[config.mk]
export PLATFORM = ihp-sg13g2
export DESIGN_NAME = cond_flag_unit_flat
export DESIGN_NICKNAME = d
export VERILOG_FILES = /design/src/rtl/cond_flag_unit_if.sv /design/src/rtl/cond_flag_unit.sv /design/src/flat_wrapper.sv
export SDC_FILE = /design/constraint.sdc
export NUM_CORES = 1
export LEC_CHECK = 0
export BUFFER_PORTS_ARGS = -buffer_cell sg13g2_buf_2
export CAP_MARGIN = 20
export CORE_AREA = 18 18 81 84
export DETAILED_ROUTE_END_ITERATION = 12
export DIE_AREA = 0 0 99 102
export GPL_TIMING_DRIVEN = 0
export SETUP_SLACK_MARGIN = 0.02
export SYNTH_ARGS = -nofsm -noshare
export SYNTH_HDL_FRONTEND = slang
export SYNTH_SLANG_ARGS = --single-unit
[constraint.sdc]
create_clock -name in_clk -period 1.4 [get_ports in_clk]
set_input_delay 0.21 -clock in_clk [delete_from_list [all_inputs] [get_ports in_clk]]
set_output_delay 0.21 -clock in_clk [all_outputs]
set_load 0.1 [all_outputs]
[src/rtl/cond_flag_unit_if.sv]
// Flag-update / condition-evaluation bundle between ALU writeback, issue and the flag unit.
interface cond_flag_unit_if #(
    parameter int NUM_CH = 1
);
    logic                  in_flags_we;
    logic [3:0]            in_flags_mask;
    logic [3:0]            in_flags;
    logic                  in_stall;
    logic [NUM_CH-1:0]     in_ch_valid;
    logic [4*NUM_CH-1:0]   in_ch_cond;
    logic [3:0]            out_flags;
    logic [NUM_CH-1:0]     out_ch_valid;
    logic [NUM_CH-1:0]     out_execute_en;

    modport master (
        output in_flags_we, in_flags_mask, in_flags, in_stall,
        output in_ch_valid, in_ch_cond,
        input  out_flags, out_ch_valid, out_execute_en
    );

    modport slave (
        input  in_flags_we, in_flags_mask, in_flags, in_stall,
        input  in_ch_valid, in_ch_cond,
        output out_flags, out_ch_valid, out_execute_en
    );
endinterface

[src/rtl/cond_flag_unit.sv]
// NZCV flag register plus NUM_CH parallel ARM condition evaluators.
// Define COND_FLAG_BYPASS_EN to let a same-cycle flag write feed evaluation.
module cond_flag_unit #(
    parameter int         NUM_CH     = 1,
    parameter bit         REG_OUT    = 1'b1,
    parameter logic [3:0] FLAG_RESET = 4'b0000
) (
    input  logic             in_clk,
    input  logic             in_rst,
    cond_flag_unit_if.slave  bus
);
    logic [3:0]        flags_q;
    logic [3:0]        flags_d;
    logic [3:0]        eval_f;
    logic [NUM_CH-1:0] res;

    function automatic logic cond_pass(input logic [3:0] cond,
                                       input logic [3:0] f);
        logic n;
        logic z;
        logic c;
        logic v;
        logic r;
        n = f[3];
        z = f[2];
        c = f[1];
        v = f[0];
        case (cond)
            4'h0:    r = z;
            4'h1:    r = !z;
            4'h2:    r = c;
            4'h3:    r = !c;
            4'h4:    r = n;
            4'h5:    r = !n;
            4'h6:    r = v;
            4'h7:    r = !v;
            4'h8:    r = c & !z;
            4'h9:    r = !c | z;
            4'hA:    r = (n == v);
            4'hB:    r = (n != v);
            4'hC:    r = !z & (n == v);
            4'hD:    r = z | (n != v);
            4'hE:    r = 1'b1;
            default: r = 1'b0;
        endcase
        return r;
    endfunction

    always_comb begin
        flags_d = flags_q;
        if (bus.in_flags_we) begin
            flags_d = (bus.in_flags & bus.in_flags_mask)
                    | (flags_q & ~bus.in_flags_mask);
        end
    end

    always_ff @(posedge in_clk or posedge in_rst) begin
        if (in_rst) begin
            flags_q <= FLAG_RESET;
        end else begin
            flags_q <= flags_d;
        end
    end

    // flags_d already is the merged write value, so it doubles as the bypass
`ifdef COND_FLAG_BYPASS_EN
    assign eval_f = flags_d;
`else
    assign eval_f = flags_q;
`endif

    always_comb begin
        res = '0;
        for (int i = 0; i < NUM_CH; i++) begin
            res[i] = bus.in_ch_valid[i]
                   & cond_pass(bus.in_ch_cond[4*i +: 4], eval_f);
        end
    end

    assign bus.out_flags = flags_q;

    generate
        if (REG_OUT) begin : g_reg
            logic [NUM_CH-1:0] valid_q;
            logic [NUM_CH-1:0] valid_d;
            logic [NUM_CH-1:0] exec_q;
            logic [NUM_CH-1:0] exec_d;

            always_comb begin
                valid_d = valid_q;
                exec_d  = exec_q;
                if (!bus.in_stall) begin
                    valid_d = bus.in_ch_valid;
                    exec_d  = res;
                end
            end

            always_ff @(posedge in_clk or posedge in_rst) begin
                if (in_rst) begin
                    valid_q <= '0;
                    exec_q  <= '0;
                end else begin
                    valid_q <= valid_d;
                    exec_q  <= exec_d;
                end
            end

            assign bus.out_ch_valid   = valid_q;
            assign bus.out_execute_en = exec_q;
        end else begin : g_comb
            assign bus.out_ch_valid   = bus.in_ch_valid;
            assign bus.out_execute_en = res;
        end
    endgenerate
endmodule

[src/flat_wrapper.sv]
// flat-port wrapper written by rule: the top's interface ports become plain ports
module cond_flag_unit_flat 
#(
    parameter int         NUM_CH     = 1,
    parameter bit         REG_OUT    = 1'b1,
    parameter logic [3:0] FLAG_RESET = 4'b0000
)
  (in_clk, in_rst, bus_in_flags_we, bus_in_flags_mask, bus_in_flags, bus_in_stall, bus_in_ch_valid, bus_in_ch_cond, bus_out_flags, bus_out_ch_valid, bus_out_execute_en);
  cond_flag_unit_if #(.NUM_CH(NUM_CH)) bus_i ();
  input  logic in_clk;
  input  logic in_rst;
  input wire logic [$bits(bus_i.in_flags_we)-1:0] bus_in_flags_we;
  input wire logic [$bits(bus_i.in_flags_mask)-1:0] bus_in_flags_mask;
  input wire logic [$bits(bus_i.in_flags)-1:0] bus_in_flags;
  input wire logic [$bits(bus_i.in_stall)-1:0] bus_in_stall;
  input wire logic [$bits(bus_i.in_ch_valid)-1:0] bus_in_ch_valid;
  input wire logic [$bits(bus_i.in_ch_cond)-1:0] bus_in_ch_cond;
  output wire logic [$bits(bus_i.out_flags)-1:0] bus_out_flags;
  output wire logic [$bits(bus_i.out_ch_valid)-1:0] bus_out_ch_valid;
  output wire logic [$bits(bus_i.out_execute_en)-1:0] bus_out_execute_en;
  assign bus_i.in_flags_we = bus_in_flags_we;
  assign bus_i.in_flags_mask = bus_in_flags_mask;
  assign bus_i.in_flags = bus_in_flags;
  assign bus_i.in_stall = bus_in_stall;
  assign bus_i.in_ch_valid = bus_in_ch_valid;
  assign bus_i.in_ch_cond = bus_in_ch_cond;
  assign bus_out_flags = bus_i.out_flags;
  assign bus_out_ch_valid = bus_i.out_ch_valid;
  assign bus_out_execute_en = bus_i.out_execute_en;
  cond_flag_unit #(.NUM_CH(NUM_CH), .REG_OUT(REG_OUT), .FLAG_RESET(FLAG_RESET)) u_core (.in_clk(in_clk), .in_rst(in_rst), .bus(bus_i));
endmodule
# Word level (Yosys, flattened, before mapping)
# Cells that the tools add are included.
[op_classes] eq_ne=16 mux=1 n_bitwise=9 n_reduce_logical=5
[ops] operator="4-bit == test, second input constant" n=7
[ops] operator="4-bit by 3-bit == test with 1-bit output, second input constant" n=4
[ops] operator="1-bit one-hot mux with 15 select lines" n=1
[ops] operator="4-bit bitwise AND" n=2
[ops] operator="4-bit by 2-bit == test with 1-bit output, second input constant" n=2
[ops] operator="4-bit by 1-bit == test with 1-bit output, second input constant" n=1
[ops] operator="1-bit logical NOT" n=4
[ops] operator="4-bit logical NOT" n=1
[ops] operator="4-bit inverter" n=1
[ops] operator="4-bit OR" n=1
[ops] operator="1-bit bitwise AND" n=3
[ops] operator="1-bit OR" n=2
[ops] operator="1-bit == test" n=1
[ops] operator="1-bit inequality test" n=1
[word_totals] regBits=6 out_inout_bits=6 word_cells=34

# Longest topological paths before layout
# Gate-level depths: netlist of run 1.
[depth] depth_word=4 depth_mapped=5

# Least setup slack after synthesis of run 1
# Ideal clock, no wire load.
[synth_timing] kind="register to register" from="register u_core.flags_q[3], in the netlist u_core.bus.out_flags[3]" to="register u_core.g_reg.exec_q, in the netlist u_core.bus.out_execute_en" arrival_ps=1098 required_ps=1279 setup_slack_ps=180 path_stages_with_launch=6 n_path_buf=0 cell_sequence="dfrbpq_1 xor2_1 mux2_1 or3_1 a21oi_1 or3_1"
[synth_between] elab_chain_len=4
[synth_rtl] item="start, declared" line_no="cond_flag_unit.sv:12" text="logic [3:0] flags_q;"
[synth_rtl] item="start signal, assigned" line_no="cond_flag_unit.sv:61" text="flags_q <= flags_d;"
[synth_rtl] item="1-bit inequality test / 1-bit == test (equally long branches)"
[synth_rtl] item="1-bit OR / 1-bit bitwise AND (equally long branches)" line_no="cond_flag_unit.sv:42, cond_flag_unit.sv:41"
[synth_rtl] item="1-bit one-hot mux with 15 select lines *" line_no="cond_flag_unit.sv:28" text="case (cond)"
[synth_rtl] item="1-bit bitwise AND *" line_no="cond_flag_unit.sv:76" text="& cond_pass(bus.in_ch_cond[4*i +: 4], eval_f);"
[synth_rtl] item="end signal, assigned" line_no="cond_flag_unit.sv:101" text="exec_q <= '0;"
[synth_rtl] item="end signal, assigned" line_no="cond_flag_unit.sv:104" text="exec_q <= exec_d;"
[synth_rtl] item="end, declared" line_no="cond_flag_unit.sv:86" text="logic [NUM_CH-1:0] exec_q;"
# Mark *: on every way between the ends. The rest lies on a longest branch, timed or not.
# A chain may end at the register's enable or synchronous reset.

# Worst setup path after layout of run 1
# Ends and elaborated chain as after synthesis.

==> impl_metrics.ini, run 1 <==
[power_and_ir_drop]
ir_drop_mv = 2.73
leakage_nw = 195
power_density_nw_per_um2 = 562

[yosys]
synthCells = 44
ys_seq_area_frac = 0.416
synthSimpleGateAreaFrac = 0.239
yosysWarnings = 1
syn_nets = 61
syn_avg_cell_area_um2 = 16.0
synth.distinct_cells = 15
synthMuxAreaShare = 0.180
synth-xor-area-share = 0.0823
ys_seq_elements = 6
synth-compound-area-share = 0.0668
synth_comb_area_leader = simple AND/OR/NAND/NOR gates
synth_area_um2 = 706

[drt]
wire_per_inst_um = 22.1
dr.first_iter.drc_count = 41
wl_mm = 1.52
ant_nets = 0
drc = 0
drt_pass1_iterations = 2
vias = 341
via_per_inst = 4.94

[die]
tap_cells = 0
die_w_um = 99
rows = 17
pin_count = 23
core-area_um2 = 4010
dieArea_um2 = 10100
die_h_um = 102
start_util = 0.176

[global_routing]
antenna_found_initial = 0
grt_overflow = 0
grt_pass1_vias = 384
grt_start_max_net_pins = 8
track_usage = 0.0239
grt_pass1_wl_mm = 2.45

[clock_network]
cts.htree.levels = 1
clock_path_buffers = 2
cts.sinks = 6
hold_buffers = 0
clk_pin_slew_ns = 0.04
post_cts_resized = 0
cts_root_buf = buf_2
cts_inserted_buffers = 3
clock_latency_ns = 0.14
cts_setup_buffers = 0
cts_tree = built

[worst_setup_path]
rrSetupSlack_ns = 0.50
worst_ep_arrival_time_ns = 0.93
worstSetupPathType = reg -> reg
required_ns = 1.43
worstSetupEndpointType = register
worstPathMaxFanout = 4
cp-start-kind = register

[finish]
nets = 88
drive_above_1_share = 0.362
diodes = 0
fin_cells = 69
area_growth_pct = 32.1

[sta]
finalSetupViolCount = 0
max_slew_margin = 0.913
fanout_violations = 0
fin_setup_tns_ns = 0
setup_slack_ns = 0.501
fin_crit_sh = 0.642
fmaxAchievable_mhz = 1110
hold_viol = 0
layout_min_cycle_time_ns = 0.899
grt_setup_unrepaired = no
drv_slew = 0
finalClockSkew_ns = 0.00469
worstMarginPinSlew_ns = 0.218

[run]
cap_violations = 0

[status]
status = completed

[placed_design]
post-place-ws_ns = 0.389
dp_hpwl_mm = 1.35
place_congestion = 0.509
dp.cells = 66
port-buffer-count = 22

[hold_path]
hold_class = in -> reg
[per-layer routing]
metal	up-vias	share of wire	track usage	wire, µm
Metal4	0	0	0	0
Metal2	138	0.56	0.0616	850
Metal5	-	0	0	0
Metal3	0	0.44	0.0364	673
Metal1	203	-	-	-
[power by group]
part           switching, W  internal, W
Clock             0.0000357    0.0000420
Combinational      0.000115    0.0000604
Sequential        0.0000131     0.000257
[final cells by class]
type | count | area, µm²
fill | 296 | 3080
sequential | 6 | 294
clock buffer | 3 | 27.2
multi-input combinational | 36 | 401
inverter | 2 | 10.9
timing repair buffer | 22 | 200
[cell usage after synthesis (all sizes together)]
cell type	n	area [µm²]
inv	2	10.9
o21ai	2	18.1
a22oi	1	10.8
or3	2	25.4
mux2	7	127
nand2b	2	18.1
nor2b	2	18.1
dfrbpq	6	294
a21oi	2	18.1
xnor2	2	29.0
nor2	3	21.8
and2	2	18.1
xor2	2	29.0
nand2	8	58.1
nor3	1	9.07
[stage by stage]
stage / instance area, µm² / hold WS (ns) / power [W] / utilization
after floorplan: 706 / 0.307 / 0.000404 / -
after global placement: 905 / 0.275 / 0.000448 / 0.226
after detailed placement: 905 / 0.279 / 0.000450 / 0.226
after CTS: 933 / 0.242 / 0.000528 / 0.233
after global routing: 933 / 0.239 / 0.000554 / 0.233
final: 933 / 0.240 / 0.000524 / 0.233
[critical path, stage by stage, from the launching register on]
cell	delay (ns)
dfrbpq_1	0.22
xor2_1	0.16
mux2_1	0.14
or3_1	0.08
a21oi_1	0.06
or3_1	0.13
[logic make-up (layout without fill, tap and decap cells)]
kind of cell              count (synthesis)  count (layout)
AOI/OAI and AO/OA                         5               5
xor gates and xnor gates                  4               4
buffers and inverters                     2              27
DFF                                       6               6
muxes                                     7               7
and+or+nand+nor                          20              20
[path summary, 6_finish.rpt]
path	cells after the start	from	to
setup / recovery	5	u_core.bus.out_flags[3]$_DFFE_PP0P_	u_core.bus.out_execute_en$_DFFE_PP0N_
hold / removal	3	bus_in_stall	u_core.bus.out_ch_valid$_DFFE_PP0N_
setup reg to reg	5	u_core.bus.out_flags[3]$_DFFE_PP0P_	u_core.bus.out_execute_en$_DFFE_PP0N_
hold reg to reg	2	u_core.bus.out_ch_valid$_DFFE_PP0N_	u_core.bus.out_ch_valid$_DFFE_PP0N_
max in group asynchronous	2	in_rst	u_core.bus.out_flags[0]$_DFFE_PP0P_
min in group asynchronous	2	in_rst	u_core.bus.out_flags[2]$_DFFE_PP0P_
[state kept, by name, summed over array words and instances, names as in the netlist]
register,flops
u_core.bus.out_ch_valid,1
u_core.bus.out_flags,4
u_core.bus.out_execute_en,1
[cell usage in the layout (no fill, tap or decap), drive strengths merged]
cell	instances
nor2b	2
or3	2
inv	2
dfrbpq	6
buf	25
mux2	7
o21ai	2
nand2	8
and2	2
xor2	2
nand2b	2
xnor2	2
a21oi	2
nor2	3
a22oi	1
nor3	1
No activity file was read; power rests on OpenSTA's default activity.
==> inputs of run 2 (changes only) <==
Settings changed: ABC_AREA set to 1.
Clock period 1.4 ns to 0.93 ns, I/O delays scaled along.
==> impl_metrics.ini, run 2 <==
[die]
rows = 17
tap_cells = 0
start_util = 0.186
die_w_um = 99
core-area_um2 = 4010
pin_count = 23
dieArea_um2 = 10100
die_h_um = 102

[drt]
dr.first_iter.drc_count = 38
drt_pass1_iterations = 4
vias = 430
via_per_inst = 4.83
wire_per_inst_um = 18.5
ant_nets = 0
drc = 0
wl_mm = 1.65

[worst_setup_path]
cp-start-kind = register
r2r_cells = 10
required_ns = 0.96
cp-endpoint = u_core.bus.out_execute_en$_DFFE_PP0N_
critical_path_buf_inv_count = 1
worstPathMaxFanout = 5
critPathMostFrequentCell = nand2_1
path_depth = 10
max_stage_delay_ns = 0.21
critical_path.startpoint = u_core.bus.out_flags[0]$_DFFE_PP0P_
critPathTopFamily = simple AND/OR/NAND/NOR gates
worst_ep_arrival_time_ns = 0.86
reg2reg_from = u_core.bus.out_flags[0]$_DFFE_PP0P_
rrSetupSlack_ns = 0.10
worstSetupEndpointType = register
worstSetupPathType = reg -> reg
timing.rr.end = u_core.bus.out_execute_en$_DFFE_PP0N_
slowest_stage = dfrbpq_2
worstPathCellList = inv_2 > nand2_2 > nand2_1 > nand2_1 > nand3_1 > a21oi_1 > nand2_1 > nand2_1 > nand2_1 > nand2_1

[clock_network]
hold_buffers = 0
cts_tree = built
clock_latency_ns = 0.15
clock_path_buffers = 2
cts.sinks = 6
cts.htree.levels = 1
cts_inserted_buffers = 3
cts_root_buf = buf_2
clk_pin_slew_ns = 0.04

[global_routing]
track_usage = 0.0259
grt_pass1_wl_mm = 2.76
antenna_found_initial = 0
grt_overflow = 0
grt_start_max_net_pins = 7
grt_pass1_vias = 480

[yosys]
yosysWarnings = 1
syn_avg_cell_area_um2 = 12.0
synth_top_cell_area_share = 0.394
ys_seq_elements = 6
synthMuxAreaShare = 0.0243
synthMostInstantiatedCell = nand2_1
synth.distinct_cells = 13
yosysTopAreaCell = dfrbpq_1
synth_area_um2 = 746
synth-compound-area-share = 0.0779
yosys-top-cells-count = nand2_1 (24), inv_1 (8), nand3_1 (8)
syn_nets = 79
synthSimpleGateAreaFrac = 0.401
synthTopCellsByArea = dfrbpq_1 (39%), nand2_1 (23%), nand3_1 (9.7%), a21oi_1 (6.1%), inv_1 (5.8%)
ys.flop_type = dfrbpq_1
synth_comb_area_leader = simple AND/OR/NAND/NOR gates
synth-xor-area-share = 0.0195
synthCells = 62
ys_seq_area_frac = 0.394

[placed_design]
place_congestion = 0.507
dp_hpwl_mm = 1.46
dpl_cell_area_um2 = 953
port-buffer-count = 22
dp.cells = 84

[sta]
grt_setup_unrepaired = yes
fmaxAchievable_mhz = 1210
finalSetupViolCount = 0
finalClockSkew_ns = 0.00446
worstMarginPinSlew_ns = 0.219
layout_min_cycle_time_ns = 0.829
fin_setup_tns_ns = 0
hold_viol = 0
drv_slew = 0
fanout_violations = 0
max_slew_margin = 0.913
fin_crit_sh = 0.891

[finish]
final_cell_mix = buf_2 (25), nand2_1 (23), nand3_1 (8), inv_1 (6), a21oi_1 (5)
fin_util = 0.250
fin_cells = 89
area_growth_pct = 34.3
final_area_um2 = 1000
largest_reg_flops = 4
nets = 107
final_common_cell = buf_2
diodes = 0
drive_above_1_share = 0.404

[power_and_ir_drop]
power_density_nw_per_um2 = 778
ir_drop_mv = 3.64
leakage_nw = 190

[status]
status = completed

[run]
cap_violations = 0

[hold_path]
hold_class = in -> reg
[run 2: cell count changes after synthesis, sizes merged, moves of 2 or more]
cell	change
nand3	+8
a21oi	+3
and2	-2
or3	-2
mux2	-6
xnor2	-2
inv	+8
nand2	+18
o21ai	-2
nor2b	-2
[run 2: report_power, final]
group	total, W	switching [W]	internal (W)
combinational	0.000244	0.000172	0.0000719
sequential	0.000402	0.0000178	0.000384
clock	0.000133	0.0000571	0.0000753
total	0.000779	0.000247	0.000531
[run 2: kinds of logic (layout without fill, tap and decap cells)]
logic type | Yosys count | in the layout
muxes | 1 | 1
xor gates and xnor gates | 1 | 1
DFF | 6 | 6
AOI/OAI and AO/OA | 6 | 6
buffers and inverters | 10 | 37
and+or+nand+nor | 38 | 38
[run 2: worst min-delay path by stage]
stage          slack [ns]                             startpoint                                     to  cells past startpoint
2_1_floorplan        0.24                           bus_in_stall  u_core.bus.out_execute_en$_DFFE_PP0N_                      2
3_5_place_dp         0.30  u_core.bus.out_execute_en$_DFFE_PP0N_  u_core.bus.out_execute_en$_DFFE_PP0N_                      2
3_3_place_gp         0.29  u_core.bus.out_execute_en$_DFFE_PP0N_  u_core.bus.out_execute_en$_DFFE_PP0N_                      2
5_1_grt              0.18                        bus_in_flags[3]    u_core.bus.out_flags[3]$_DFFE_PP0P_                      3
6_report             0.17                        bus_in_flags[1]    u_core.bus.out_flags[1]$_DFFE_PP0P_                      3
4_1_cts              0.17                        bus_in_flags[1]    u_core.bus.out_flags[1]$_DFFE_PP0P_                      3
[run 2: stage by stage]
step           setup WS, ns  total power, W  hold slack [ns]
2_1_floorplan       -0.0117        0.000578            0.238
3_3_place_gp         0.0629        0.000642            0.289
3_5_place_dp         0.0602        0.000646            0.298
4_1_cts              0.0799        0.000779            0.172
5_1_grt             0.00493        0.000824            0.176
6_report              0.101        0.000779            0.175
[run 2: what timing repair did]
item | 4_1_cts | 5_1_grt
gates resized for setup | 0 | 3
endpoints found under the setup margin | 0 | 1
setup buffers | 0 | 1
[run 2: area by class of cell]
type / count / area (µm²)
fillers: 294 / 3010
multi-input cells: 46 / 394
clock buffers: 4 / 34.5
inverters: 10 / 65.3
repair buffers: 23 / 207
flip-flops and latches: 6 / 301
[run 2: layer usage]
metal	up-vias	global-route usage	routed length (µm)
Metal5	-	0	0
Metal4	0	0	11
Metal3	6	0.0438	819
Metal2	172	0.0611	813
Metal1	252	-	-
[run 2: worst min-delay path, stage by stage]
cell     delay (ns)
buf_2          0.06
nor2_1         0.06
a21oi_1        0.03
==> inputs of run 3 (changes only) <==
Settings changed: ABC_AREA 1 to unset.
==> impl_metrics.ini, run 3 (synthesized netlist as in run 1, its figures left out) <==
[clock_network]
clk_pin_slew_ns = 0.04
clock_latency_ns = 0.15
hold_buffers = 0
cts_root_buf = buf_2
cts.sinks = 6
cts_inserted_buffers = 3
cts_tree = built
cts.htree.levels = 1
clock_path_buffers = 2

[sta]
grt_setup_unrepaired = yes
layout_min_cycle_time_ns = 0.856
fanout_violations = 0
fin_crit_sh = 0.921
holdWs_ns = 0.167
finalSetupViolCount = 0
worstMarginPinSlew_ns = 0.217
fmaxAchievable_mhz = 1170
drv_slew = 0
max_slew_margin = 0.913
finalClockSkew_ns = 0.00749
hold_viol = 0

[placed_design]
dp_hpwl_mm = 1.33
port-buffer-count = 22
place_congestion = 0.515
dp.cells = 66

[global_routing]
grt_start_max_net_pins = 8
grt_pass1_wl_mm = 2.40
track_usage = 0.0232
grt_pass1_vias = 357
grt_overflow = 0
antenna_found_initial = 0

[drt]
dr.first_iter.drc_count = 34
via_per_inst = 4.85
wire_per_inst_um = 21.3
vias = 344
wl_mm = 1.51
drt_pass1_iterations = 4
drc = 0
ant_nets = 0

[hold_path]
holdPathStages = 3
min_to = u_core.bus.out_ch_valid$_DFFE_PP0N_
min_from = bus_in_stall
hold_class = in -> reg

[status]
status = completed

[finish]
nets = 89
diodes = 0
fin_cells = 71
drive_above_1_share = 0.423
final_common_cell = buf_2
largest_reg_flops = 4
area_growth_pct = 35.7
final_cell_mix = buf_2 (25), nand2_1 (8), mux2_1 (7), dfrbpq_2 (4)

[die]
die_h_um = 102
dieArea_um2 = 10100
tap_cells = 0
rows = 17
core-area_um2 = 4010
start_util = 0.176
die_w_um = 99
pin_count = 23

[worst_setup_path]
rrSetupSlack_ns = 0.07
reg2reg_from = u_core.bus.out_flags[3]$_DFFE_PP0P_
worstPathCellList = xor2_1 > mux2_1 > o21ai_1 > a21oi_1 > or3_1
worstSetupPathType = reg -> reg
cp-start-kind = register
worstPathMaxFanout = 4
timing.rr.end = u_core.bus.out_execute_en$_DFFE_PP0N_
r2r_cells = 5
worst_ep_arrival_time_ns = 0.89
worstSetupEndpointType = register
slowest_stage = dfrbpq_2
required_ns = 0.96
max_stage_delay_ns = 0.20

[power_and_ir_drop]
ir_drop_mv = 6.34
leakage_nw = 193
power_density_nw_per_um2 = 849

[run]
cap_violations = 0
## run 3: worst max path at each step
stage	depth (start not counted)	slack, ns	from	endpoint
final	5	0.07	u_core.bus.out_flags[3]$_DFFE_PP0P_	u_core.bus.out_execute_en$_DFFE_PP0N_
after global routing	5	0.004	u_core.bus.out_flags[0]$_DFFE_PP0P_	u_core.bus.out_execute_en$_DFFE_PP0N_
after CTS	5	0.05	u_core.bus.out_flags[0]$_DFFE_PP0P_	u_core.bus.out_execute_en$_DFFE_PP0N_
after detailed placement	6	0.003	bus_in_ch_cond[1]	u_core.bus.out_execute_en$_DFFE_PP0N_
after global placement	6	0.007	bus_in_ch_cond[1]	u_core.bus.out_execute_en$_DFFE_PP0N_
after floorplan	5	-0.09	u_core.bus.out_flags[0]$_DFFE_PP0P_	u_core.bus.out_execute_en$_DFFE_PP0N_
## run 3: repair_timing
item,CTS,global route
resized for setup,0,1
endpoints found under the setup margin,0,1
setup buffers,0,1
## run 3: area by class of cell
class	instances	area [µm²]
Sequential cell	6	301
Clock buffer	4	34.5
Inverter	2	10.9
Timing Repair Buffer	23	207
Multi-Input combinational cell	36	405
Fill cell	291	3050
## run 3: critical path, delay by kind of cell, from the launching register on
kind             cells  cell delay (ns)
AO/OA/AOI/OAI        2             0.16
XOR/XNOR             1             0.11
flip-flops           1             0.20
multiplexers         1             0.15
AND/OR/NAND/NOR      1             0.13
## run 3: power breakdown
part | total (W) | switching (W) | internal, W
Clock | 0.000132 | 0.0000570 | 0.0000753
Sequential | 0.000412 | 0.0000185 | 0.000394
Combinational | 0.000269 | 0.000175 | 0.0000935
## run 3: per-stage QoR
step            util  setup TNS, ns  power (W)  setup WS [ns]  cell area [µm²]
2_1_floorplan      -        -0.0865   0.000615        -0.0865              713
5_1_grt        0.239              0   0.000855        0.00450              958
3_5_place_dp   0.228              0   0.000685        0.00281              913
3_3_place_gp   0.228              0   0.000681        0.00708              913
6_report       0.239              0   0.000813         0.0736              958
4_1_cts        0.236              0   0.000818         0.0508              947
## run 3: layer usage
metal   wire (µm)  GRT usage  vias up
Metal5          0          0        -
Metal4          0          0        0
Metal3        672     0.0327        0
Metal2        842     0.0630      138
Metal1          -          -      206
